This run uses the IHP SG13G2 PDK with a modified .lib file. The gates' delay, capacitance and power values were changed, so the results differ from those of the original IHP SG13G2. The other PDK files (.lef, .gds, wire RC) are unchanged.

File: config.mk
export PLATFORM = ihp-sg13g2
export DESIGN_NAME = mem_port_arbiter_flat
export DESIGN_NICKNAME = d
export VERILOG_FILES = /design/src/rtl/mem_port_arbiter_if.sv /design/src/rtl/mem_port_arbiter.sv /design/src/flat_wrapper.sv
export SDC_FILE = /design/constraint.sdc
export NUM_CORES = 1
export LEC_CHECK = 0
export BUFFER_PORTS_ARGS = -buffer_cell sg13g2_buf_2
export CELL_PAD_IN_SITES_DETAIL_PLACEMENT = 0
export CELL_PAD_IN_SITES_GLOBAL_PLACEMENT = 1
export CORE_MARGIN = 20
export CORE_UTILIZATION = 44
export CTS_BUF_LIST = sg13g2_buf_2 sg13g2_buf_4 sg13g2_buf_8
export DETAILED_ROUTE_END_ITERATION = 6
export LIB_FILES = /design/modified/sg13g2_stdcell_typ_1p20V_25C.lib
export PLACE_DENSITY_LB_ADDON = 0.1
export SYNTH_ARGS = -nofsm -noshare
export SYNTH_HDL_FRONTEND = slang
export SYNTH_SLANG_ARGS = --single-unit
File: constraint.sdc
create_clock -name clk -period 1.85 [get_ports clk]
set_input_delay 0.185 -clock clk [delete_from_list [all_inputs] [get_ports clk]]
set_output_delay 0.185 -clock clk [all_outputs]
set_load 0.01 [all_outputs]
File: src/rtl/mem_port_arbiter_if.sv
`default_nettype none
// ============================================================================
// Module      : mem_port_arbiter_if
// Description : Bundles the fetch, data and memory-side signals of
//               mem_port_arbiter.
//               slave  - the arbiter's view (drives gnt/rvalid/rdata/mem_*)
//               master - the environment's view (drives requests, mem_ack)
// Ports       : if_*  fetch requester handshake
//               d_*   load/store requester handshake
//               mem_* single-port memory command / response
//               err   abort pulse, busy  arbiter not idle
// Revision    : 1.0 - initial release
// ============================================================================
interface mem_port_arbiter_if #(
  parameter int ADDR_W = 32,
  parameter int DATA_W = 32
);
  // Fetch requester
  logic              if_req;
  logic [ADDR_W-1:0] if_addr;
  logic              if_gnt;
  logic              if_rvalid;
  logic [DATA_W-1:0] if_rdata;
  // Data requester
  logic              d_req;
  logic              d_we;
  logic [ADDR_W-1:0] d_addr;
  logic [DATA_W-1:0] d_wdata;
  logic [3:0]        d_be;
  logic              d_gnt;
  logic              d_rvalid;
  logic [DATA_W-1:0] d_rdata;
  logic              err;
  // Memory side
  logic              mem_req;
  logic              mem_we;
  logic [ADDR_W-1:0] mem_addr;
  logic [DATA_W-1:0] mem_wdata;
  logic [3:0]        mem_be;
  logic              mem_ack;
  logic [DATA_W-1:0] mem_rdata;
  logic              busy;

  modport slave (
    input  if_req, if_addr, d_req, d_we, d_addr, d_wdata, d_be,
           mem_ack, mem_rdata,
    output if_gnt, if_rvalid, if_rdata, d_gnt, d_rvalid, d_rdata, err,
           mem_req, mem_we, mem_addr, mem_wdata, mem_be, busy
  );

  modport master (
    output if_req, if_addr, d_req, d_we, d_addr, d_wdata, d_be,
           mem_ack, mem_rdata,
    input  if_gnt, if_rvalid, if_rdata, d_gnt, d_rvalid, d_rdata, err,
           mem_req, mem_we, mem_addr, mem_wdata, mem_be, busy
  );
endinterface
`default_nettype wire

File: src/rtl/mem_port_arbiter.sv
`default_nettype none
// ============================================================================
// Module      : mem_port_arbiter
// Description : Shares one single-port memory between instruction fetch and
//               load/store. One transaction in flight; data has priority,
//               but after MAX_D_STREAK consecutive data grants with fetch
//               waiting, fetch is served next. Each transaction is aborted
//               (err pulse, rdata = 0) if mem_ack does not arrive within
//               TIMEOUT busy cycles.
// Ports       : clk  - clock
//               rst  - synchronous reset, active low
//               bus  - mem_port_arbiter_if.slave (requesters + memory)
// Revision    : 1.0 - initial release
// ============================================================================
module mem_port_arbiter #(
  parameter int ADDR_W       = 32,
  parameter int DATA_W       = 32,
  parameter int MAX_D_STREAK = 4,
  parameter int TIMEOUT      = 16
) (
  input  wire logic               clk,
  input  wire logic               rst,
  mem_port_arbiter_if.slave       bus
);

  localparam int c_STK_W = (MAX_D_STREAK > 0) ? $clog2(MAX_D_STREAK + 1) : 1;
  localparam int c_TMO_W = (TIMEOUT > 1) ? $clog2(TIMEOUT) : 1;
  localparam logic [c_STK_W-1:0] c_STK_MAX = c_STK_W'(MAX_D_STREAK);
  localparam logic [c_TMO_W-1:0] c_TMO_MAX = c_TMO_W'(TIMEOUT - 1);

  typedef enum logic [1:0] {
    S_IDLE    = 2'd0,
    S_BUSY_IF = 2'd1,
    S_BUSY_D  = 2'd2
  } state_t;

  state_t              r_state;
  logic [c_STK_W-1:0]  r_streak;
  logic [c_TMO_W-1:0]  r_tmo;
  logic                r_mem_req;
  logic                r_mem_we;
  logic [ADDR_W-1:0]   r_mem_addr;
  logic [DATA_W-1:0]   r_mem_wdata;
  logic [3:0]          r_mem_be;
  logic                r_if_rvalid;
  logic [DATA_W-1:0]   r_if_rdata;
  logic                r_d_rvalid;
  logic [DATA_W-1:0]   r_d_rdata;
  logic                r_err;

  logic                w_idle;
  logic                w_sel_d;
  logic                w_sel_if;
  logic                w_tmo_hit;

  // Data wins unless fetch is waiting and data has used up its streak.
  assign w_idle    = (r_state == S_IDLE);
  assign w_sel_d   = w_idle && bus.d_req && !(bus.if_req && (r_streak == c_STK_MAX));
  assign w_sel_if  = w_idle && !w_sel_d && bus.if_req;
  assign w_tmo_hit = (r_tmo == c_TMO_MAX);

  always_ff @(posedge clk) begin
    if (!rst) begin
      r_state     <= S_IDLE;
      r_streak    <= '0;
      r_tmo       <= '0;
      r_mem_req   <= 1'b0;
      r_mem_we    <= 1'b0;
      r_mem_addr  <= '0;
      r_mem_wdata <= '0;
      r_mem_be    <= 4'h0;
      r_if_rvalid <= 1'b0;
      r_if_rdata  <= '0;
      r_d_rvalid  <= 1'b0;
      r_d_rdata   <= '0;
      r_err       <= 1'b0;
    end else begin
      // Response strobes are single-cycle pulses.
      r_if_rvalid <= 1'b0;
      r_d_rvalid  <= 1'b0;
      r_err       <= 1'b0;

      case (r_state)
        S_IDLE: begin
          r_tmo <= '0;
          if (w_sel_d) begin
            r_state     <= S_BUSY_D;
            r_mem_req   <= 1'b1;
            r_mem_we    <= bus.d_we;
            r_mem_addr  <= bus.d_addr;
            r_mem_wdata <= bus.d_wdata;
            r_mem_be    <= bus.d_be;
            if (!bus.if_req)
              r_streak <= '0;
            else if (r_streak != c_STK_MAX)
              r_streak <= r_streak + 1'b1;
          end else if (w_sel_if) begin
            r_state     <= S_BUSY_IF;
            r_mem_req   <= 1'b1;
            r_mem_we    <= 1'b0;
            r_mem_addr  <= bus.if_addr;
            r_mem_be    <= 4'hF;
            r_streak    <= '0;
          end
        end

        S_BUSY_IF, S_BUSY_D: begin
          // An ack on the last allowed cycle still counts as success.
          if (bus.mem_ack || w_tmo_hit) begin
            r_state   <= S_IDLE;
            r_mem_req <= 1'b0;
            r_tmo     <= '0;
            r_err     <= !bus.mem_ack;
            if (r_state == S_BUSY_IF) begin
              r_if_rvalid <= 1'b1;
              r_if_rdata  <= bus.mem_ack ? bus.mem_rdata : '0;
            end else begin
              r_d_rvalid <= 1'b1;
              r_d_rdata  <= (bus.mem_ack && !r_mem_we) ? bus.mem_rdata : '0;
            end
          end else begin
            r_tmo <= r_tmo + 1'b1;
          end
        end

        default: begin
          r_state   <= S_IDLE;
          r_mem_req <= 1'b0;
          r_tmo     <= '0;
        end
      endcase
    end
  end

  assign bus.if_gnt    = w_sel_if;
  assign bus.d_gnt     = w_sel_d;
  assign bus.if_rvalid = r_if_rvalid;
  assign bus.if_rdata  = r_if_rdata;
  assign bus.d_rvalid  = r_d_rvalid;
  assign bus.d_rdata   = r_d_rdata;
  assign bus.err       = r_err;
  assign bus.mem_req   = r_mem_req;
  assign bus.mem_we    = r_mem_we;
  assign bus.mem_addr  = r_mem_addr;
  assign bus.mem_wdata = r_mem_wdata;
  assign bus.mem_be    = r_mem_be;
  assign bus.busy      = !w_idle;

endmodule
`default_nettype wire

File: src/flat_wrapper.sv
// flat-port wrapper written by rule: the top's interface ports become plain ports
module mem_port_arbiter_flat 
#(
  parameter int ADDR_W       = 32,
  parameter int DATA_W       = 32,
  parameter int MAX_D_STREAK = 4,
  parameter int TIMEOUT      = 16
)
  (clk, rst, bus_if_req, bus_if_addr, bus_d_req, bus_d_we, bus_d_addr, bus_d_wdata, bus_d_be, bus_mem_ack, bus_mem_rdata, bus_if_gnt, bus_if_rvalid, bus_if_rdata, bus_d_gnt, bus_d_rvalid, bus_d_rdata, bus_err, bus_mem_req, bus_mem_we, bus_mem_addr, bus_mem_wdata, bus_mem_be, bus_busy);
  mem_port_arbiter_if #(.ADDR_W(ADDR_W), .DATA_W(DATA_W)) bus_i ();
  input  wire logic clk;
  input  wire logic rst;
  input wire logic [$bits(bus_i.if_req)-1:0] bus_if_req;
  input wire logic [$bits(bus_i.if_addr)-1:0] bus_if_addr;
  input wire logic [$bits(bus_i.d_req)-1:0] bus_d_req;
  input wire logic [$bits(bus_i.d_we)-1:0] bus_d_we;
  input wire logic [$bits(bus_i.d_addr)-1:0] bus_d_addr;
  input wire logic [$bits(bus_i.d_wdata)-1:0] bus_d_wdata;
  input wire logic [$bits(bus_i.d_be)-1:0] bus_d_be;
  input wire logic [$bits(bus_i.mem_ack)-1:0] bus_mem_ack;
  input wire logic [$bits(bus_i.mem_rdata)-1:0] bus_mem_rdata;
  output wire logic [$bits(bus_i.if_gnt)-1:0] bus_if_gnt;
  output wire logic [$bits(bus_i.if_rvalid)-1:0] bus_if_rvalid;
  output wire logic [$bits(bus_i.if_rdata)-1:0] bus_if_rdata;
  output wire logic [$bits(bus_i.d_gnt)-1:0] bus_d_gnt;
  output wire logic [$bits(bus_i.d_rvalid)-1:0] bus_d_rvalid;
  output wire logic [$bits(bus_i.d_rdata)-1:0] bus_d_rdata;
  output wire logic [$bits(bus_i.err)-1:0] bus_err;
  output wire logic [$bits(bus_i.mem_req)-1:0] bus_mem_req;
  output wire logic [$bits(bus_i.mem_we)-1:0] bus_mem_we;
  output wire logic [$bits(bus_i.mem_addr)-1:0] bus_mem_addr;
  output wire logic [$bits(bus_i.mem_wdata)-1:0] bus_mem_wdata;
  output wire logic [$bits(bus_i.mem_be)-1:0] bus_mem_be;
  output wire logic [$bits(bus_i.busy)-1:0] bus_busy;
  assign bus_i.if_req = bus_if_req;
  assign bus_i.if_addr = bus_if_addr;
  assign bus_i.d_req = bus_d_req;
  assign bus_i.d_we = bus_d_we;
  assign bus_i.d_addr = bus_d_addr;
  assign bus_i.d_wdata = bus_d_wdata;
  assign bus_i.d_be = bus_d_be;
  assign bus_i.mem_ack = bus_mem_ack;
  assign bus_i.mem_rdata = bus_mem_rdata;
  assign bus_if_gnt = bus_i.if_gnt;
  assign bus_if_rvalid = bus_i.if_rvalid;
  assign bus_if_rdata = bus_i.if_rdata;
  assign bus_d_gnt = bus_i.d_gnt;
  assign bus_d_rvalid = bus_i.d_rvalid;
  assign bus_d_rdata = bus_i.d_rdata;
  assign bus_err = bus_i.err;
  assign bus_mem_req = bus_i.mem_req;
  assign bus_mem_we = bus_i.mem_we;
  assign bus_mem_addr = bus_i.mem_addr;
  assign bus_mem_wdata = bus_i.mem_wdata;
  assign bus_mem_be = bus_i.mem_be;
  assign bus_busy = bus_i.busy;
  mem_port_arbiter #(.ADDR_W(ADDR_W), .DATA_W(DATA_W), .MAX_D_STREAK(MAX_D_STREAK), .TIMEOUT(TIMEOUT)) u_core (.clk(clk), .rst(rst), .bus(bus_i));
endmodule
File: ihp-sg13g2_excerpts/config.mk
# From ihp-sg13g2/config.mk (excerpt)
# The design's config.mk overrides what is set with ?=.
export DONT_USE_CELLS += \
sg13g2_lgcp_1 \
sg13g2_sighold \
sg13g2_slgcp_1 \
sg13g2_dfrbp_2
export MIN_ROUTING_LAYER    ?= Metal2
export MAX_ROUTING_LAYER    ?= Metal5
File: ihp-sg13g2_excerpts/tech.lef
# From ihp-sg13g2/lef/sg13g2_tech.lef (excerpt)
LAYER Metal1
  TYPE ROUTING ;
  DIRECTION HORIZONTAL ;
  PITCH 0.42 ;
  WIDTH 0.16 ;
END Metal1
LAYER Metal2
  TYPE ROUTING ;
  DIRECTION VERTICAL ;
  PITCH 0.48 ;
  WIDTH 0.20 ;
END Metal2
LAYER Metal3
  TYPE ROUTING ;
  DIRECTION HORIZONTAL ;
  PITCH 0.42 ;
  WIDTH 0.20 ;
END Metal3
LAYER Metal4
  TYPE ROUTING ;
  DIRECTION VERTICAL ;
  PITCH 0.48 ;
  WIDTH 0.20 ;
END Metal4
LAYER Metal5
  TYPE ROUTING ;
  DIRECTION HORIZONTAL ;
  PITCH 0.42 ;
  WIDTH 0.20 ;
END Metal5
# From ihp-sg13g2/lef/sg13g2_stdcell.lef (excerpt)
SITE CoreSite
  CLASS CORE ;
  SIZE 0.48 BY 3.78 ;
END CoreSite
File: ihp-sg13g2_excerpts/setRC.tcl
# From ihp-sg13g2/setRC.tcl (excerpt)
# Resistance in kohm and capacitance in pF, per um of wire. Final timing uses extracted values instead.
set_layer_rc -layer Metal2 -resistance 2.53519E-03 -capacitance 1.69121E-04
set_layer_rc -layer Metal3 -resistance 1.54329E-03 -capacitance 1.82832E-04
set_layer_rc -layer Metal4 -resistance 6.31424E-04 -capacitance 1.66454E-04
set_layer_rc -layer Metal5 -resistance 6.84051E-04 -capacitance 8.57431E-05
set_wire_rc -signal -resistance 2.07259E-03 -capacitance 1.73072E-04
set_wire_rc -clock -resistance 2.48603E-03 -capacitance 1.44812E-04
File: ihp-sg13g2_excerpts/modified/cells.lib
/* modified .lib: these are not the original PDK's values */
/* An excerpt, not the whole library; the values are the modified ones that the flow read. Cells:
   for some kinds of gate, the type with the most total area after synthesis of run 1. It also
   covers part of the worst setup path after synthesis of run 1. Some of that path's arcs have their
   delay table, with only the index points near the path's slews and loads. Where several tables fit
   an arc's edges, the slowest sets its delay; tables that set no delay on this path are left out.
   Further tables are examples, with their first few index points only. Other cells, attributes and
   tables are omitted. */
/* /design/modified/sg13g2_stdcell_typ_1p20V_25C.lib (modified) */
library (sg13g2_stdcell_typ_1p20V_25C) {
  delay_model : table_lookup;
  capacitive_load_unit (1,pf);
  leakage_power_unit : "1pW";
  time_unit : "1ns";
  voltage_unit : "1V";
  nom_voltage : 1.2;
  power_lut_template (POWER_7x7ds1) {
    variable_1 : input_transition_time;
    variable_2 : total_output_net_capacitance;
  }
  lu_table_template (TIMING_DELAY_7x7ds1) {
    variable_1 : input_net_transition;
    variable_2 : total_output_net_capacitance;
  }
  power_lut_template (passive_POWER_7x1ds1) {
    variable_1 : input_transition_time;
  }
  cell (sg13g2_a21o_2) {
    area : 14.5152;
    pin (X) {
      direction : "output";
      function : "((A1*A2)+B1)";
      max_capacitance : 0.6;
      timing () {
        related_pin : "A2";
        timing_sense : positive_unate;
        timing_type : combinational;
        when : "!B1";
        cell_rise (TIMING_DELAY_7x7ds1) {
          index_1 ("0.0186, 0.0966, 0.174");
          index_2 ("0.001, 0.0468");
          values ( \
            "0.0738613, 0.137281", \
            "0.101808, 0.165719", \
            "0.122772, 0.187832" \
          );
        }
      }
    }
    pin (A1) {
      direction : "input";
      capacitance : 0.00275379;
      rise_capacitance : 0.00272141;
      fall_capacitance : 0.00278619;
    }
    pin (A2) {
      direction : "input";
      capacitance : 0.00274776;
      rise_capacitance : 0.00277348;
      fall_capacitance : 0.00272204;
    }
    pin (B1) {
      direction : "input";
      capacitance : 0.0026111;
      rise_capacitance : 0.00265551;
      fall_capacitance : 0.0025667;
    }
  }
  cell (sg13g2_a21oi_1) {
    area : 9.072;
    cell_leakage_power : 264.442;
    pin (Y) {
      direction : "output";
      function : "!((A1*A2)+B1)";
      max_capacitance : 0.3;
    }
    pin (A1) {
      direction : "input";
      capacitance : 0.00286322;
      rise_capacitance : 0.00283662;
      fall_capacitance : 0.00288982;
    }
    pin (A2) {
      direction : "input";
      capacitance : 0.00289702;
      rise_capacitance : 0.00294103;
      fall_capacitance : 0.002853;
    }
    pin (B1) {
      direction : "input";
      capacitance : 0.00273438;
      rise_capacitance : 0.00280136;
      fall_capacitance : 0.0026674;
    }
  }
  cell (sg13g2_and2_1) {
    area : 9.072;
    cell_leakage_power : 181.645;
    pin (X) {
      direction : "output";
      function : "(A*B)";
      max_capacitance : 0.3;
    }
    pin (A) {
      direction : "input";
      capacitance : 0.00350873;
      rise_capacitance : 0.00351123;
      fall_capacitance : 0.00350622;
    }
    pin (B) {
      direction : "input";
      capacitance : 0.00349985;
      rise_capacitance : 0.00357351;
      fall_capacitance : 0.00342618;
    }
  }
  cell (sg13g2_and3_1) {
    area : 12.7008;
    pin (X) {
      direction : "output";
      function : "(A*B*C)";
      max_capacitance : 0.3;
      timing () {
        related_pin : "C";
        timing_sense : positive_unate;
        timing_type : combinational;
        cell_rise (TIMING_DELAY_7x7ds1) {
          index_1 ("0.0186, 0.0966");
          index_2 ("0.001, 0.0234, 0.039");
          values ( \
            "0.0556016, 0.096295, 0.120112", \
            "0.07128, 0.112326, 0.13609" \
          );
        }
      }
    }
    pin (A) {
      direction : "input";
      capacitance : 0.00349929;
      rise_capacitance : 0.00348947;
      fall_capacitance : 0.00350911;
    }
    pin (B) {
      direction : "input";
      capacitance : 0.00346989;
      rise_capacitance : 0.00352801;
      fall_capacitance : 0.00341176;
    }
    pin (C) {
      direction : "input";
      capacitance : 0.00348102;
      rise_capacitance : 0.00355572;
      fall_capacitance : 0.00340632;
    }
  }
  cell (sg13g2_buf_8) {
    area : 23.5872;
    cell_leakage_power : 1835.63;
    pin (X) {
      direction : "output";
      function : "A";
      max_capacitance : 2.4;
      timing () {
        related_pin : "A";
        timing_sense : positive_unate;
        timing_type : combinational;
        cell_rise (TIMING_DELAY_7x7ds1) {
          index_1 ("0.0186, 0.0966, 0.174");
          index_2 ("0.001, 0.1872");
          values ( \
            "0.0413441, 0.0952461", \
            "0.0693221, 0.124094", \
            "0.0875242, 0.143749" \
          );
        }
      }
    }
    pin (A) {
      direction : "input";
      capacitance : 0.00822315;
      rise_capacitance : 0.0083605;
      fall_capacitance : 0.00808581;
    }
  }
  cell (sg13g2_dfrbpq_1) {
    area : 48.9888;
    cell_leakage_power : 801.51;
    pin (Q) {
      direction : "output";
      function : "IQ";
      max_capacitance : 0.3;
      timing () {
        related_pin : "CLK";
        timing_sense : non_unate;
        timing_type : rising_edge;
        cell_rise (TIMING_DELAY_7x7ds1) {
          index_1 ("0.0186, 0.0966, 0.174");
          index_2 ("0.001, 0.0234");
          values ( \
            "0.134428, 0.190538", \
            "0.166739, 0.223344", \
            "0.188815, 0.245315" \
          );
        }
      }
    }
    pin (CLK) {
      direction : "input";
      capacitance : 0.00304665;
      rise_capacitance : 0.00326629;
      fall_capacitance : 0.0027904;
      internal_power () {
        rise_power (passive_POWER_7x1ds1) {
          index_1 ("0.0186, 0.0966");
          values ( \
            "0.0198842, 0.0191889" \
          );
        }
      }
    }
    pin (D) {
      direction : "input";
      capacitance : 0.00156158;
      rise_capacitance : 0.00155048;
      fall_capacitance : 0.00157269;
    }
    pin (RESET_B) {
      direction : "input";
      capacitance : 0.00559533;
      rise_capacitance : 0.00560625;
      fall_capacitance : 0.00558622;
    }
    ff (IQ,IQN) {
      clear : "RESET_B'";
      clocked_on : "CLK";
      next_state : "D";
    }
  }
  cell (sg13g2_inv_1) {
    area : 5.4432;
    cell_leakage_power : 119.706;
    pin (Y) {
      direction : "output";
      function : "!(A)";
      max_capacitance : 0.3;
      timing () {
        related_pin : "A";
        timing_sense : negative_unate;
        timing_type : combinational;
        cell_rise (TIMING_DELAY_7x7ds1) {
          index_1 ("0.0186, 0.0966, 0.174");
          index_2 ("0.001, 0.0234");
          values ( \
            "0.0115162, 0.0475423", \
            "0.0223067, 0.0713322", \
            "0.0276972, 0.0901768" \
          );
        }
      }
    }
    pin (A) {
      direction : "input";
      capacitance : 0.00255203;
      rise_capacitance : 0.00259809;
      fall_capacitance : 0.00250598;
    }
  }
  cell (sg13g2_mux2_1) {
    area : 18.144;
    cell_leakage_power : 470.507;
    pin (X) {
      direction : "output";
      function : "(!S*A0)+(S*A1)";
      max_capacitance : 0.3;
      timing () {
        related_pin : "A0";
        timing_sense : positive_unate;
        timing_type : combinational;
        cell_rise (TIMING_DELAY_7x7ds1) {
          index_1 ("0.0186, 0.0966, 0.174");
          index_2 ("0.001, 0.0234");
          values ( \
            "0.0388812, 0.0736365", \
            "0.056359, 0.091278", \
            "0.0682525, 0.103611" \
          );
        }
      }
    }
    pin (A0) {
      direction : "input";
      capacitance : 0.00280836;
      rise_capacitance : 0.00285124;
      fall_capacitance : 0.00276546;
    }
    pin (A1) {
      direction : "input";
      capacitance : 0.00291346;
      rise_capacitance : 0.00295617;
      fall_capacitance : 0.00287074;
    }
    pin (S) {
      direction : "input";
      capacitance : 0.00510081;
      rise_capacitance : 0.00514756;
      fall_capacitance : 0.00505407;
    }
  }
  cell (sg13g2_nand2_2) {
    area : 10.8864;
    cell_leakage_power : 242.498;
    pin (Y) {
      direction : "output";
      function : "!(A*B)";
      max_capacitance : 0.6;
      timing () {
        related_pin : "A";
        timing_sense : negative_unate;
        timing_type : combinational;
        cell_rise (TIMING_DELAY_7x7ds1) {
          index_1 ("0.0186, 0.0966, 0.174");
          index_2 ("0.001, 0.0468");
          values ( \
            "0.0173781, 0.0736891", \
            "0.0331261, 0.109949", \
            "0.0407352, 0.138519" \
          );
        }
      }
    }
    pin (A) {
      direction : "input";
      capacitance : 0.00766052;
      rise_capacitance : 0.00778738;
      fall_capacitance : 0.00753367;
    }
    pin (B) {
      direction : "input";
      capacitance : 0.00782699;
      rise_capacitance : 0.00815466;
      fall_capacitance : 0.00749931;
    }
  }
  cell (sg13g2_nor2b_2) {
    area : 12.7008;
    pin (Y) {
      direction : "output";
      function : "!(A+!B_N)";
      max_capacitance : 0.6;
      timing () {
        related_pin : "B_N";
        timing_sense : positive_unate;
        timing_type : combinational;
        cell_rise (TIMING_DELAY_7x7ds1) {
          index_1 ("0.0186, 0.0966, 0.174");
          index_2 ("0.001, 0.0468");
          values ( \
            "0.0620603, 0.169046", \
            "0.0921014, 0.19918", \
            "0.112046, 0.219751" \
          );
        }
      }
    }
    pin (A) {
      direction : "input";
      capacitance : 0.00561493;
      rise_capacitance : 0.0057697;
      fall_capacitance : 0.00546018;
    }
    pin (B_N) {
      direction : "input";
      capacitance : 0.00265367;
      rise_capacitance : 0.00269777;
      fall_capacitance : 0.00260956;
    }
  }
  cell (sg13g2_nor3_1) {
    area : 9.072;
    cell_leakage_power : 194.922;
    pin (Y) {
      direction : "output";
      function : "!(A+B+C)";
      max_capacitance : 0.3;
      internal_power () {
        related_pin : "C";
        rise_power (POWER_7x7ds1) {
          index_1 ("0.0186, 0.0966, 0.174");
          index_2 ("0.001, 0.0234");
          values ( \
            "0.00367221, 0.00407615", \
            "0.00350533, 0.00381094", \
            "0.00365091, 0.003742" \
          );
        }
      }
    }
    pin (A) {
      direction : "input";
      capacitance : 0.00298087;
      rise_capacitance : 0.00294043;
      fall_capacitance : 0.0030213;
    }
    pin (B) {
      direction : "input";
      capacitance : 0.00299204;
      rise_capacitance : 0.00298252;
      fall_capacitance : 0.00300156;
    }
    pin (C) {
      direction : "input";
      capacitance : 0.00286977;
      rise_capacitance : 0.00294642;
      fall_capacitance : 0.00279313;
    }
  }
  cell (sg13g2_o21ai_1) {
    area : 9.072;
    cell_leakage_power : 244.415;
    pin (Y) {
      direction : "output";
      function : "!((A1+A2)*B1)";
      max_capacitance : 0.3;
      timing () {
        related_pin : "A1";
        timing_sense : negative_unate;
        timing_type : combinational;
        cell_rise (TIMING_DELAY_7x7ds1) {
          index_1 ("0.0186, 0.0966");
          index_2 ("0.001, 0.0234");
          values ( \
            "0.043447, 0.145358", \
            "0.0619764, 0.166421" \
          );
        }
      }
      internal_power () {
        related_pin : "B1";
        rise_power (POWER_7x7ds1) {
          index_1 ("0.0186, 0.0966");
          index_2 ("0.001, 0.0234, 0.039");
          values ( \
            "0.00198506, 0.00258703, 0.00257809", \
            "0.00180529, 0.00231037, 0.00235605" \
          );
        }
      }
    }
    pin (A1) {
      direction : "input";
      capacitance : 0.00461902;
      rise_capacitance : 0.00474593;
      fall_capacitance : 0.00449212;
    }
    pin (A2) {
      direction : "input";
      capacitance : 0.00457662;
      rise_capacitance : 0.00483273;
      fall_capacitance : 0.00432051;
    }
    pin (B1) {
      direction : "input";
      capacitance : 0.00439719;
      rise_capacitance : 0.00452048;
      fall_capacitance : 0.00427391;
    }
  }
  cell (sg13g2_or2_1) {
    area : 9.072;
    cell_leakage_power : 212.556;
    pin (X) {
      direction : "output";
      function : "(A+B)";
      max_capacitance : 0.3;
      timing () {
        related_pin : "A";
        timing_sense : positive_unate;
        timing_type : combinational;
        cell_rise (TIMING_DELAY_7x7ds1) {
          index_1 ("0.0186, 0.0966");
          index_2 ("0.001, 0.0234");
          values ( \
            "0.045657, 0.0990962", \
            "0.0757596, 0.129623" \
          );
        }
      }
    }
    pin (A) {
      direction : "input";
      capacitance : 0.00278969;
      rise_capacitance : 0.00277901;
      fall_capacitance : 0.00280035;
    }
    pin (B) {
      direction : "input";
      capacitance : 0.00259575;
      rise_capacitance : 0.00265432;
      fall_capacitance : 0.00253716;
    }
  }
  cell (sg13g2_tiehi) {
    area : 7.2576;
    cell_leakage_power : 141.101;
    pin (L_HI) {
      direction : "output";
      function : "1";
    }
  }
  cell (sg13g2_xnor2_1) {
    area : 14.5152;
    cell_leakage_power : 272.674;
    pin (Y) {
      direction : "output";
      function : "!(A^B)";
      max_capacitance : 0.3;
      timing () {
        related_pin : "A";
        timing_sense : non_unate;
        timing_type : combinational;
        cell_rise (TIMING_DELAY_7x7ds1) {
          index_1 ("0.0186, 0.0966, 0.174");
          index_2 ("0.001, 0.0234, 0.039");
          values ( \
            "0.0369893, 0.126762, 0.187916", \
            "0.0557177, 0.148636, 0.210038", \
            "0.0673521, 0.16753, 0.229461" \
          );
        }
      }
    }
    pin (A) {
      direction : "input";
      capacitance : 0.00674615;
      rise_capacitance : 0.00678598;
      fall_capacitance : 0.00670632;
    }
    pin (B) {
      direction : "input";
      capacitance : 0.00610597;
      rise_capacitance : 0.00613153;
      fall_capacitance : 0.00608041;
    }
  }
}
# results with the modified .lib
==> Cells and area after synthesis of run 1, for the excerpt's cell types <==
{ "synth_cell_usage": {"columns": ["cell_type", "n", "total_area_um2"], "rows": [
  ["dfrbpq_1", 146, 7152.4],
  ["o21ai_1", 103, 934.4],
  ["nor3_1", 45, 408.2],
  ["a21oi_1", 42, 381.0],
  ["buf_8", 14, 330.2],
  ["nand2_2", 30, 326.6],
  ["inv_1", 41, 223.2],
  ["nor2b_2", 4, 50.8],
  ["mux2_1", 2, 36.3],
  ["xnor2_1", 2, 29.0],
  ["and2_1", 3, 27.2],
  ["or2_1", 2, 18.1],
  ["a21o_2", 1, 14.5],
  ["and3_1", 1, 12.7],
  ["tiehi", 1, 7.3],
  ["types not in the excerpt (19)", 242, 2567.9],
  ["total", 679, 12519.9]
]} }

==> Cell delays on the worst setup path before layout of run 1 <==
OpenSTA, ideal clock, no wires.
{ "synth_launch": {"path_kind": "input port to output port", "input_arrival_ns": 0.1850} }
{ "synth_path_arcs": {"columns": ["cell_type", "arc", "edge_in_out", "input_slew_ns", "load_pF", "cell_delay_ns", "t_out_ns"], "rows": [
  ["nor2b_2", "B_N -> Y", "rise -> rise", 0.0000, 0.0126, 0.0821, 0.2671],
  ["a21o_2", "A2 -> X", "rise -> rise", 0.0553, 0.0084, 0.0972, 0.3643],
  ["buf_8", "A -> X", "rise -> rise", 0.0297, 0.0186, 0.0504, 0.4147],
  ["buf_8", "A -> X", "rise -> rise", 0.0173, 0.0384, 0.0517, 0.4664],
  ["buf_8", "A -> X", "rise -> rise", 0.0239, 0.0451, 0.0560, 0.5224],
  ["and3_1", "C -> X", "rise -> rise", 0.0266, 0.0100, 0.0736, 0.5960]
]} }
{ "synth_path_end": {"arrival_time_ns": 0.5960, "t_required_ns": 1.6650, "slack_ns": 1.0690} }

# results with the modified .lib
==> key figures, run 1 <==
Clocking
  • Clk Latency, worst-skew pair: 0.21 ns
  • Total CTS buffers: 49
  • Postcts setup bufs: 0
  • CTS tree: done
  • Clock Sinks: between 100 and 150
  • Clock tree buffer depth: 3
  • Cts hold-fix bufs: 0
  • H-tree depth: 5
  • CTS clk-pin slew, worst paths: approximately 0.020 ns
  • Root Driver: buf_8
  • CTS resizes: 0

Outcome
  • Run status: finished, violations left
  • Failing checks: max-fanout violations

Critical path
  • RR Endpoint: u_core.bus.d_rdata[7]
  • Reg2reg path depth: 6
  • CP startpoint: u_core.r_state[0]
  • Crit path required time: 1.66 ns
  • Crit-path max FO: 8
  • R2R Setup Slk: 0.74 ns
  • Crit Path Category: reg2out
  • Worst setup path end: bus_busy
  • Worst R2R Start: u_core.r_state[0]
  • Critical Path AT: 1.08 ns
  • Element type at the critical path start: flop
  • Critical Path Sink Type: primary output

Final layout
  • # nets final: 1307
  • Filler instances: 1443
  • Layout area overhead: 37.6%
  • Post-route insts no fill: 1181
  • N_diodes: 0
  • Share of cells above drive strength 1: 0.355
  • Post-route cell area: 17200 sq um
  • Fin util: 0.629

Worst hold path
  • Hold crit path type: in2reg

Timing
  • Max-fanout violation count: 1
  • Final setup margin: 0.580 ns
  • Fmax: 788 MHz
  • Final setup violating endpoints: 0
  • Hold WS: about 0.097 ns
  • Final hold violations: 0
  • Pins Over Slew Limit: 0
  • RSZ-0062 raised after global routing: no
  • Relative slew slack: 0.893
  • TNS Setup: 0 ns
  • Final critical-path required period: 1.27 ns
  • Worst slew pin tran: between 0.2 and 0.3 ns
  • Fin crit share: 0.686
  • Clock skew: roughly 0.0067 ns

Power and ir drop
  • Switching share of total power: 0.122
  • Power per Cell Area: 747 nW/um^2
  • Clock power frac: 0.299
  • Psw: 1.58 mW
  • VDD IR max: 14.7 mV
  • Leak: 1730 nW
  • Comb power frac: 0.066
  • Overall Power: 12.9 mW
  • Sequential share of power: 0.635
  • Internal: approximately 11 mW

Floorplanning
  • Core Region: 27400 sq um
  • Rows: 43
  • Well Taps: 0
  • Die Width: 209 um
  • Die area: 43600 sq um
  • Initial core utilization: 0.457
  • Ports: 278
  • Die height: 209 um

Yosys
  • Register area share after synthesis: 0.571
  • Synth cell types: 34
  • Flops & latches, synth: roughly 150
  • Mean Syn Cell Area: 18.4 sq um
  • Yosys warnings: 1
  • Synth Cell Area: around 13000 sq um
  • Largest area contributor in the netlist: dfrbpq_1
  • Post-synthesis cell count: around 680
  • Share of the synthesized area in the top cell type: 0.571
  • Top post-synthesis cells by area: dfrbpq_1 57%, o21ai_1 7.5%, nor3_2 3.3%

Place
  • # port buffers: between 200 and 300
  • Placed inst area: approximately 16000 sq um
  • DP Worst Slack: 0.630 ns
  • Placed Cells: 1118
  • Placer's final routability congestion estimate: 0.591
  • Post-DP HPWL: 25.2 mm

Drt
  • First-pass iteration count of the detailed router: 5
  • Vias/cell: between 5 and 6
  • WL/cell: between 20 and 30 um
  • # DRC: 0
  • Antenna Nets Post-Route: 0
  • Final wirelength: 31.0 mm
  • Vias: 6197
  • DR iter-0 viols: roughly 220

Global route
  • Antenna violations before repair: 0
  • First-pass GRT wire length: 45.4 mm
  • GRT Overall Usage: 0.0934
  • Vias in the first global route: slightly below 7000
  • Largest net degree at the start of global routing: 17
  • Total gr overflow: 0

Flow run
  • MaxCap Viol Count: 0
-- cell type report --
class                           instances  area, sq um  share of cell area
Timing Repair Buffer                  363         3140               0.182
Multi-Input combinational cell        422         4290               0.249
Tie cell                              146         1060              0.0615
Clock buffer                           63         1360              0.0789
Sequential cell                       146         7150               0.415
Inverter                               41          223              0.0130
-- synthesized netlist by cell type, drive strengths merged --
cell,n
a21o,2
a21oi,43
a221oi,1
a22oi,33
and2,3
and3,1
and4,1
buf,69
dfrbpq,146
inv,41
mux2,2
nand2,38
nand2b,3
nand3,36
nand4,2
nor2,43
nor2b,5
nor3,70
nor4,32
o21ai,103
or2,2
tiehi,1
xnor2,2
-- per-layer routing --
layer / track usage / up-vias / wire length [um] / share of wire
Metal5: 0 / - / 0 / 0
Metal2: 0.223 / 2762 / 15900 / 0.51
Metal1: - / 3341 / - / -
Metal4: 0 / 0 / 657 / 0.021
Metal3: 0.157 / 94 / 14400 / 0.46
-- critical path, cell delays in order, from the launching register on --
cell and delay (ns):
dfrbpq_1 0.23, nor2_2 0.06, inv_1 0.07, buf_1 0.12
buf_1 0.14, buf_1 0.15, buf_2 0.09
-- worst min path at each step --
stage                                      start                      to  slack [ns]  cells past startpoint
after floorplan                  u_core.r_tmo[3]         u_core.r_tmo[3]        0.22                      2
after global placement    u_core.bus.d_rdata[22]  u_core.bus.d_rdata[22]        0.22                      2
after detailed placement  u_core.bus.d_rdata[22]  u_core.bus.d_rdata[22]        0.22                      2
after CTS                       bus_mem_rdata[8]   u_core.bus.d_rdata[8]        0.08                      3
after global routing            bus_mem_rdata[8]   u_core.bus.d_rdata[8]        0.07                      3
final                                bus_d_be[0]    u_core.bus.mem_be[0]         0.1                      3
-- power by group through the flow --
stage | clock network (mW) | logic, mW | registers (mW)
after global routing | 4.03 | 0.924 | 8.19
final | 3.85 | 0.848 | 8.18
after global placement | 0 | 0.844 | 8.22
after floorplan | 0 | 0.469 | 8.25
after detailed placement | 0 | 0.844 | 8.23
after CTS | 3.89 | 0.847 | 8.18
-- placed cells by master (no fill, tap or decap), drive strengths merged --
cell type | netlist | routed
tiehi | 1 | 146
and3 | 1 | 1
and2 | 3 | 3
a21o | 2 | 2
inv | 41 | 41
nand2 | 38 | 38
and4 | 1 | 1
nand2b | 3 | 3
nor2b | 5 | 5
a22oi | 33 | 33
nand3 | 36 | 36
o21ai | 103 | 103
xnor2 | 2 | 2
mux2 | 2 | 2
a221oi | 1 | 1
nand4 | 2 | 2
or2 | 2 | 2
a21oi | 43 | 43
nor4 | 32 | 32
buf | 69 | 426
dfrbpq | 146 | 146
nor2 | 43 | 43
nor3 | 70 | 70
-- logic make-up after synthesis --
family	count (synthesis)	share of synthesized area
AOI/OAI and AO/OA	182	0.138
xor gates and xnor gates	2	0.00232
buffers and inverters	110	0.0855
DFF	146	0.571
muxes	2	0.00290
other	1	0.000580
and+or+nand+nor	236	0.199
-- sequential cells by signal (all words and copies together) (netlist names) --
register and flops:
u_core.bus.err 1, u_core.bus.mem_req 1, u_core.bus.mem_addr 32, u_core.bus.mem_wdata 32, u_core.r_tmo 4, u_core.bus.mem_we 1, u_core.bus.mem_be 4, u_core.bus.d_rdata 32
u_core.r_state 2, u_core.bus.if_rdata 32, u_core.bus.d_rvalid 1, u_core.r_streak 3, u_core.bus.if_rvalid 1
No activity file was read; power rests on OpenSTA's default activity.
==> run 2: changes to the inputs <==
--- a/config.mk
+++ b/config.mk
@@ -9,7 +9,7 @@
 export CELL_PAD_IN_SITES_DETAIL_PLACEMENT = 0
 export CELL_PAD_IN_SITES_GLOBAL_PLACEMENT = 1
 export CORE_MARGIN = 20
-export CORE_UTILIZATION = 44
+export CORE_UTILIZATION = 40
 export CTS_BUF_LIST = sg13g2_buf_2 sg13g2_buf_4 sg13g2_buf_8
 export DETAILED_ROUTE_END_ITERATION = 6
 export LIB_FILES = /design/modified/sg13g2_stdcell_typ_1p20V_25C.lib
==> constraint.sdc (replaced) <==
create_clock -name clk -period 1.28 [get_ports clk]
set_input_delay 0.128 -clock clk [delete_from_list [all_inputs] [get_ports clk]]
set_output_delay 0.128 -clock clk [all_outputs]
set_load 0.01 [all_outputs]
# results with the modified .lib
==> run 2 against run 1 <==
Against the previous run: the run still ends with max-fanout violations unresolved; setup slack worse by 0.41 ns; critical path depth is 1 lower; clock skew is 0.0038 ns lower; via count is 1.0% higher; combinational power is 49% higher; core utilization is 6.3 points lower; clock power is 45% higher; sequential power is 44% higher; critical endpoint unchanged; non-clock buffer count is 11 higher; cell area is 0.98% higher; register-to-register slack worse by 0.53 ns; sequential cell count stayed put.
==> key figures, run 2 (synthesis gave the netlist of run 1 again) <==
Clocking
  • Clock tree buffer depth: 3
  • CTS clk-pin slew, worst paths: 0.02 ns
  • Cts hold-fix bufs: 0
  • CTS resizes: 0
  • Clk Latency, worst-skew pair: 0.21 ns
  • Postcts setup bufs: 0
  • Root Driver: buf_8
  • Total CTS buffers: 49
  • CTS tree: done
  • H-tree depth: 5
  • Clock Sinks: 146

Drt
  • Vias: roughly 6300
  • First-pass iteration count of the detailed router: 5
  • WL/cell: between 20 and 30 um
  • WL Metal3: 14.9 mm
  • Metal4 wire length: 637 um
  • DR iter-0 viols: 270
  • Metal2 WL: 16.6 mm
  • Antenna Nets Post-Route: 0
  • # DRC: 0
  • Final wirelength: 32.1 mm
  • Vias/cell: 5.25

Timing
  • Final setup margin: 0.173 ns
  • Final critical-path required period: 1.11 ns
  • Final setup violating endpoints: 0
  • Max-fanout violation count: 1
  • RSZ-0062 raised after global routing: no
  • Fmax: about 900 MHz
  • Relative slew slack: 0.858
  • Clock skew: approximately 0.0029 ns
  • TNS Setup: 0 ns
  • Fin crit share: 0.865
  • Worst slew pin tran: 0.357 ns
  • Final hold violations: 0
  • Pins Over Slew Limit: 0

Global route
  • Vias in the first global route: 6829
  • Largest net degree at the start of global routing: 17
  • First-pass GRT wire length: 48.3 mm
  • GRT Overall Usage: 0.0904
  • Antenna violations before repair: 0
  • Total gr overflow: 0

Final layout
  • Layout area overhead: 39.0%
  • # nets final: 1318
  • N_diodes: 0
  • Post-route insts no fill: around 1200
  • Most frequent cells in the layout: 286 x buf_2, 146 x dfrbpq_1, 146 x tiehi, 103 x o21ai_1, 82 x buf_1
  • Commonest non-fill, non-tap cell in the layout: buf_2
  • Share of cells above drive strength 1: 0.361

Floorplanning
  • Core Region: 30700 sq um
  • Die height: around 220 um
  • Die area: 47100 sq um
  • Rows: 46
  • Ports: about 280
  • Initial core utilization: 0.408
  • Well Taps: 0
  • Die Width: 217 um

Power and ir drop
  • Power per Cell Area: 1070 nW/um^2
  • Comb power frac: 0.067
  • Leak: 2180 nW
  • Overall Power: about 19 mW
  • VDD IR max: between 10 and 15 mV
  • Sequential share of power: 0.633
  • Switching share of total power: 0.124
  • Psw: 2.31 mW
  • Clock power frac: 0.299
  • Internal: approximately 16 mW

Outcome
  • Run status: finished, violations left
  • Failing checks: max-fanout violations

Place
  • DP Worst Slack: 0.225 ns
  • Placed Cells: 1129
  • Placer's final routability congestion estimate: 0.615
  • Post-DP HPWL: 25.6 mm
  • # port buffers: 277

Critical path
  • Element type at the critical path start: flop
  • CP startpoint: u_core.r_state[0]
  • Crit-path max FO: 8
  • Critical Path AT: 0.98 ns
  • Worst R2R Start: u_core.r_state[0]
  • Crit path required time: between 1 and 1.5 ns
  • Crit Path Category: reg2out
  • Critical Path Sink Type: primary output

Flow run
  • MaxCap Viol Count: 0

Worst hold path
  • Hold Startpoint: bus_d_be[3]
  • Hold crit path type: in2reg
==> run 2: cell count changes in the layout (fill, tap and decap cells not counted), sizes merged <==
cell  delta
buf     +11
==> run 2: layout make-up <==
cell class | instances | area (sq um)
Sequential cell | 146 | 7150
Multi-Input combinational cell | 422 | 4290
Timing Repair Buffer | 374 | 3310
Inverter | 41 | 223
Clock buffer | 63 | 1360
Tie cell | 146 | 1060
Fill cell | 1761 | 13300
==> run 2: power by group through the flow <==
| stage | clock (mW) | combinational [mW] | sequential (mW) |
|---|---|---|---|
| after detailed placement | 0 | 1.26 | 11.9 |
| after global placement | 0 | 1.25 | 11.9 |
| final | 5.59 | 1.26 | 11.8 |
| after floorplan | 0 | 0.678 | 11.9 |
| after CTS | 5.67 | 1.26 | 11.8 |
| after global routing | 5.90 | 1.38 | 11.8 |
==> run 2: critical path: stages, from the launching register on <==
cell      delay [ns]
dfrbpq_1        0.22
nor2_2          0.08
inv_1           0.07
buf_1           0.12
buf_1           0.17
buf_2           0.10
==> run 2: layer usage <==
| metal | part of all wire | vias to the layer above | GRT usage |
|---|---|---|---|
| Metal1 | - | 3357 | - |
| Metal2 | 0.52 | 2810 | 0.220 |
| Metal4 | 0.020 | 3 | 0 |
| Metal3 | 0.46 | 91 | 0.149 |
| Metal5 | 0.00025 | - | 0 |
==> run 2: final timing paths <==
check                              to  slack (ns)  cells past startpoint
min reg2reg    u_core.bus.d_rdata[29]        0.23                      2
min              u_core.bus.mem_be[3]        0.04                      3
max reg2reg  u_core.bus.mem_wdata[22]        0.21                      6
max                          bus_busy        0.17                      5
==> run 2: per-stage QoR <==
stage | instance area (sq um) | hold slack, ns | util
final | 17400 | 0.0356 | 0.566
after global routing | 17400 | 0.0116 | 0.566
after CTS | 17400 | 0.0178 | 0.566
after detailed placement | 16000 | 0.222 | 0.522
after global placement | 16000 | 0.220 | 0.522
after floorplan | 13600 | 0.198 | -
==> run 3: changes to the inputs <==
--- a/config.mk
+++ b/config.mk
@@ -11,9 +11,11 @@
 export CORE_MARGIN = 20
 export CORE_UTILIZATION = 40
 export CTS_BUF_LIST = sg13g2_buf_2 sg13g2_buf_4 sg13g2_buf_8
+export CTS_CLUSTER_SIZE = 6
 export DETAILED_ROUTE_END_ITERATION = 6
 export LIB_FILES = /design/modified/sg13g2_stdcell_typ_1p20V_25C.lib
-export PLACE_DENSITY_LB_ADDON = 0.1
+export PLACE_DENSITY_LB_ADDON = 0.2
+export SLEW_MARGIN = 40
 export SYNTH_ARGS = -nofsm -noshare
 export SYNTH_HDL_FRONTEND = slang
 export SYNTH_SLANG_ARGS = --single-unit
# results with the modified .lib
==> run 3 against run 2 <==
Against the previous run: power barely moved; critical path type unchanged; non-clock buffer count is 1 lower; cell count hardly changed; highest routed layer unchanged; the flow still finishes with violations (max-fanout violations); die area is the same; setup slack got worse by 0.016 ns; register-to-register slack better by 0.08 ns; via count down 0.40%; first-iteration DRC count decreased by 7.8%.
==> key figures, run 3 (synthesis gave the netlist of run 1 again) <==
Clocking
  • Root Driver: buf_8
  • H-tree depth: 5
  • CTS tree: done
  • Clock Sinks: 146
  • Clock tree buffer depth: 3
  • Cts hold-fix bufs: 0
  • Total CTS buffers: 49
  • CTS clk-pin slew, worst paths: 0.02 ns
  • Clk Latency, worst-skew pair: 0.21 ns
  • Postcts setup bufs: 0

Final layout
  • # nets final: 1317
  • Commonest non-fill, non-tap cell in the layout: buf_2
  • Most frequent cells in the layout: 286 x buf_2, 146 x dfrbpq_1, 146 x tiehi, 103 x o21ai_1, 81 x buf_1
  • Share of cells above drive strength 1: 0.361
  • Filler instances: 1779
  • Fin util: 0.566
  • Layout area overhead: 38.8%
  • N_diodes: 0

Flow run
  • MaxCap Viol Count: 0

Outcome
  • Run status: finished, violations left
  • Failing checks: max-fanout violations

Drt
  • # DRC: 0
  • Antenna Nets Post-Route: 0
  • Vias: 6236
  • DR iter-0 viols: 249
  • Vias/cell: between 5 and 6
  • WL Metal3: 14.4 mm
  • Metal2 WL: 16.9 mm
  • Metal4 wire length: 577 um
  • Final wirelength: 31.9 mm
  • First-pass iteration count of the detailed router: 4
  • WL/cell: ~27 um

Critical path
  • Critical path depth: 6
  • Crit-path max FO: 8
  • Reg2reg path depth: 6
  • Critical Path Sink Type: primary output
  • Crit Path Category: reg2out
  • CP startpoint: u_core.r_state[0]
  • Critical Path AT: 1.00 ns
  • RR Endpoint: u_core.bus.mem_wdata[22]
  • Crit-path leading delay family: buffers and inverters
  • Element type at the critical path start: flop
  • R2R Setup Slk: roughly 0.29 ns
  • Worst setup path end: bus_d_gnt
  • Crit path required time: roughly 1.2 ns
  • Crit path largest cell delay: 0.20 ns
  • Worst Path Buf+Inv: 4
  • CP max-delay cell: dfrbpq_1
  • CP cell instances: nor2_2 -> inv_1 -> buf_1 -> buf_1 -> nor2_2 -> buf_2
  • Worst R2R Start: u_core.r_streak[1]

Timing
  • RSZ-0062 raised after global routing: no
  • Fin crit share: 0.878
  • Pins Over Slew Limit: 0
  • Relative slew slack: 0.879
  • Clock skew: 0.00461 ns
  • Final hold violations: 0
  • Worst slew pin tran: around 0.30 ns
  • Final setup violating endpoints: 0
  • Max-fanout violation count: 1
  • Final critical-path required period: 1.12 ns
  • Fmax: about 890 MHz
  • TNS Setup: 0 ns

Power and ir drop
  • Overall Power: ~19 mW
  • Psw: approximately 2.3 mW
  • Internal: 16.4 mW
  • Switching share of total power: 0.124
  • VDD IR max: 17.2 mV
  • Clock power frac: 0.300
  • Leak: 2190 nW
  • Comb power frac: 0.067
  • Sequential share of power: 0.633
  • Power per Cell Area: 1070 nW/um^2

Worst hold path
  • Hold crit path type: in2reg
  • Hold Startpoint: bus_d_be[1]

Place
  • Post-DP HPWL: 25.9 mm
  • # port buffers: 277
  • Placer's final routability congestion estimate: 0.608

Floorplanning
  • Core Region: 30700 sq um
  • Ports: 278
  • Die height: 217 um
  • Die area: roughly 47000 sq um
  • Well Taps: 0
  • Die Width: 217 um
  • Initial core utilization: 0.408
  • Rows: 46

Global route
  • Antenna violations before repair: 0
  • Largest net degree at the start of global routing: 17
  • Total gr overflow: 0
  • First-pass GRT wire length: 48.1 mm
  • Vias in the first global route: 6775
  • GRT Overall Usage: 0.0904
run 3: power by group through the flow:
stage | Combinational, mW | Sequential, mW | Clock, mW
floorplan | 0.678 | 11.9 | 0
global placement | 1.25 | 11.9 | 0
detailed placement | 1.25 | 11.9 | 0
CTS | 1.25 | 11.8 | 5.67
global route | 1.37 | 11.8 | 5.90
finish | 1.26 | 11.8 | 5.60
run 3: final cells by class:
type	instances	area (sq um)	area share
Clock buffer	63	1360	0.0782
Inverter	41	223	0.0128
Multi-Input combinational cell	422	4290	0.247
Sequential cell	146	7150	0.411
Tie cell	146	1060	0.0610
Timing Repair Buffer	373	3300	0.190
run 3: worst register-to-register path: stages, from the launching register on:
cell      delay [ns]
dfrbpq_1        0.21
nor2b_2         0.06
a21oi_2         0.14
buf_1           0.15
buf_1           0.16
nand3_1         0.10
a21oi_1         0.06
run 3: worst min-delay path by stage:
stage,to,slack [ns],cells after the start
final,u_core.bus.mem_be[1],0.04,3
after global routing,u_core.bus.d_rdata[17],0.01,3
after CTS,u_core.bus.mem_be[0],0.02,3
after detailed placement,u_core.bus.d_rdata[6],0.22,2
after global placement,u_core.bus.d_rdata[22],0.22,2
after floorplan,u_core.bus.d_rdata[10],0.20,2
run 3: stage by stage:
stage	worst slack [ns]	instance area, sq um	hold WS, ns	std cells
after floorplan	0.542	13600	0.198	824
after global placement	0.303	16000	0.221	1128
after detailed placement	0.289	16000	0.222	1128
after CTS	0.0953	17400	0.0188	1191
after global routing	0.0574	17400	0.0149	1191
final	0.157	17400	0.0358	1191
run 3: repair_timing:
action,4_1_cts,5_1_grt
hold endpoints to repair,0,0
gates resized for setup,0,1
setup endpoints to repair,0,1
run 3: routing by layer:
metal,global-route usage,part of all wire,up-vias
Metal1,-,-,3359
Metal2,0.223,0.53,2772
Metal3,0.146,0.45,101
Metal4,0.00159,0.018,4
Metal5,0,0.00019,-
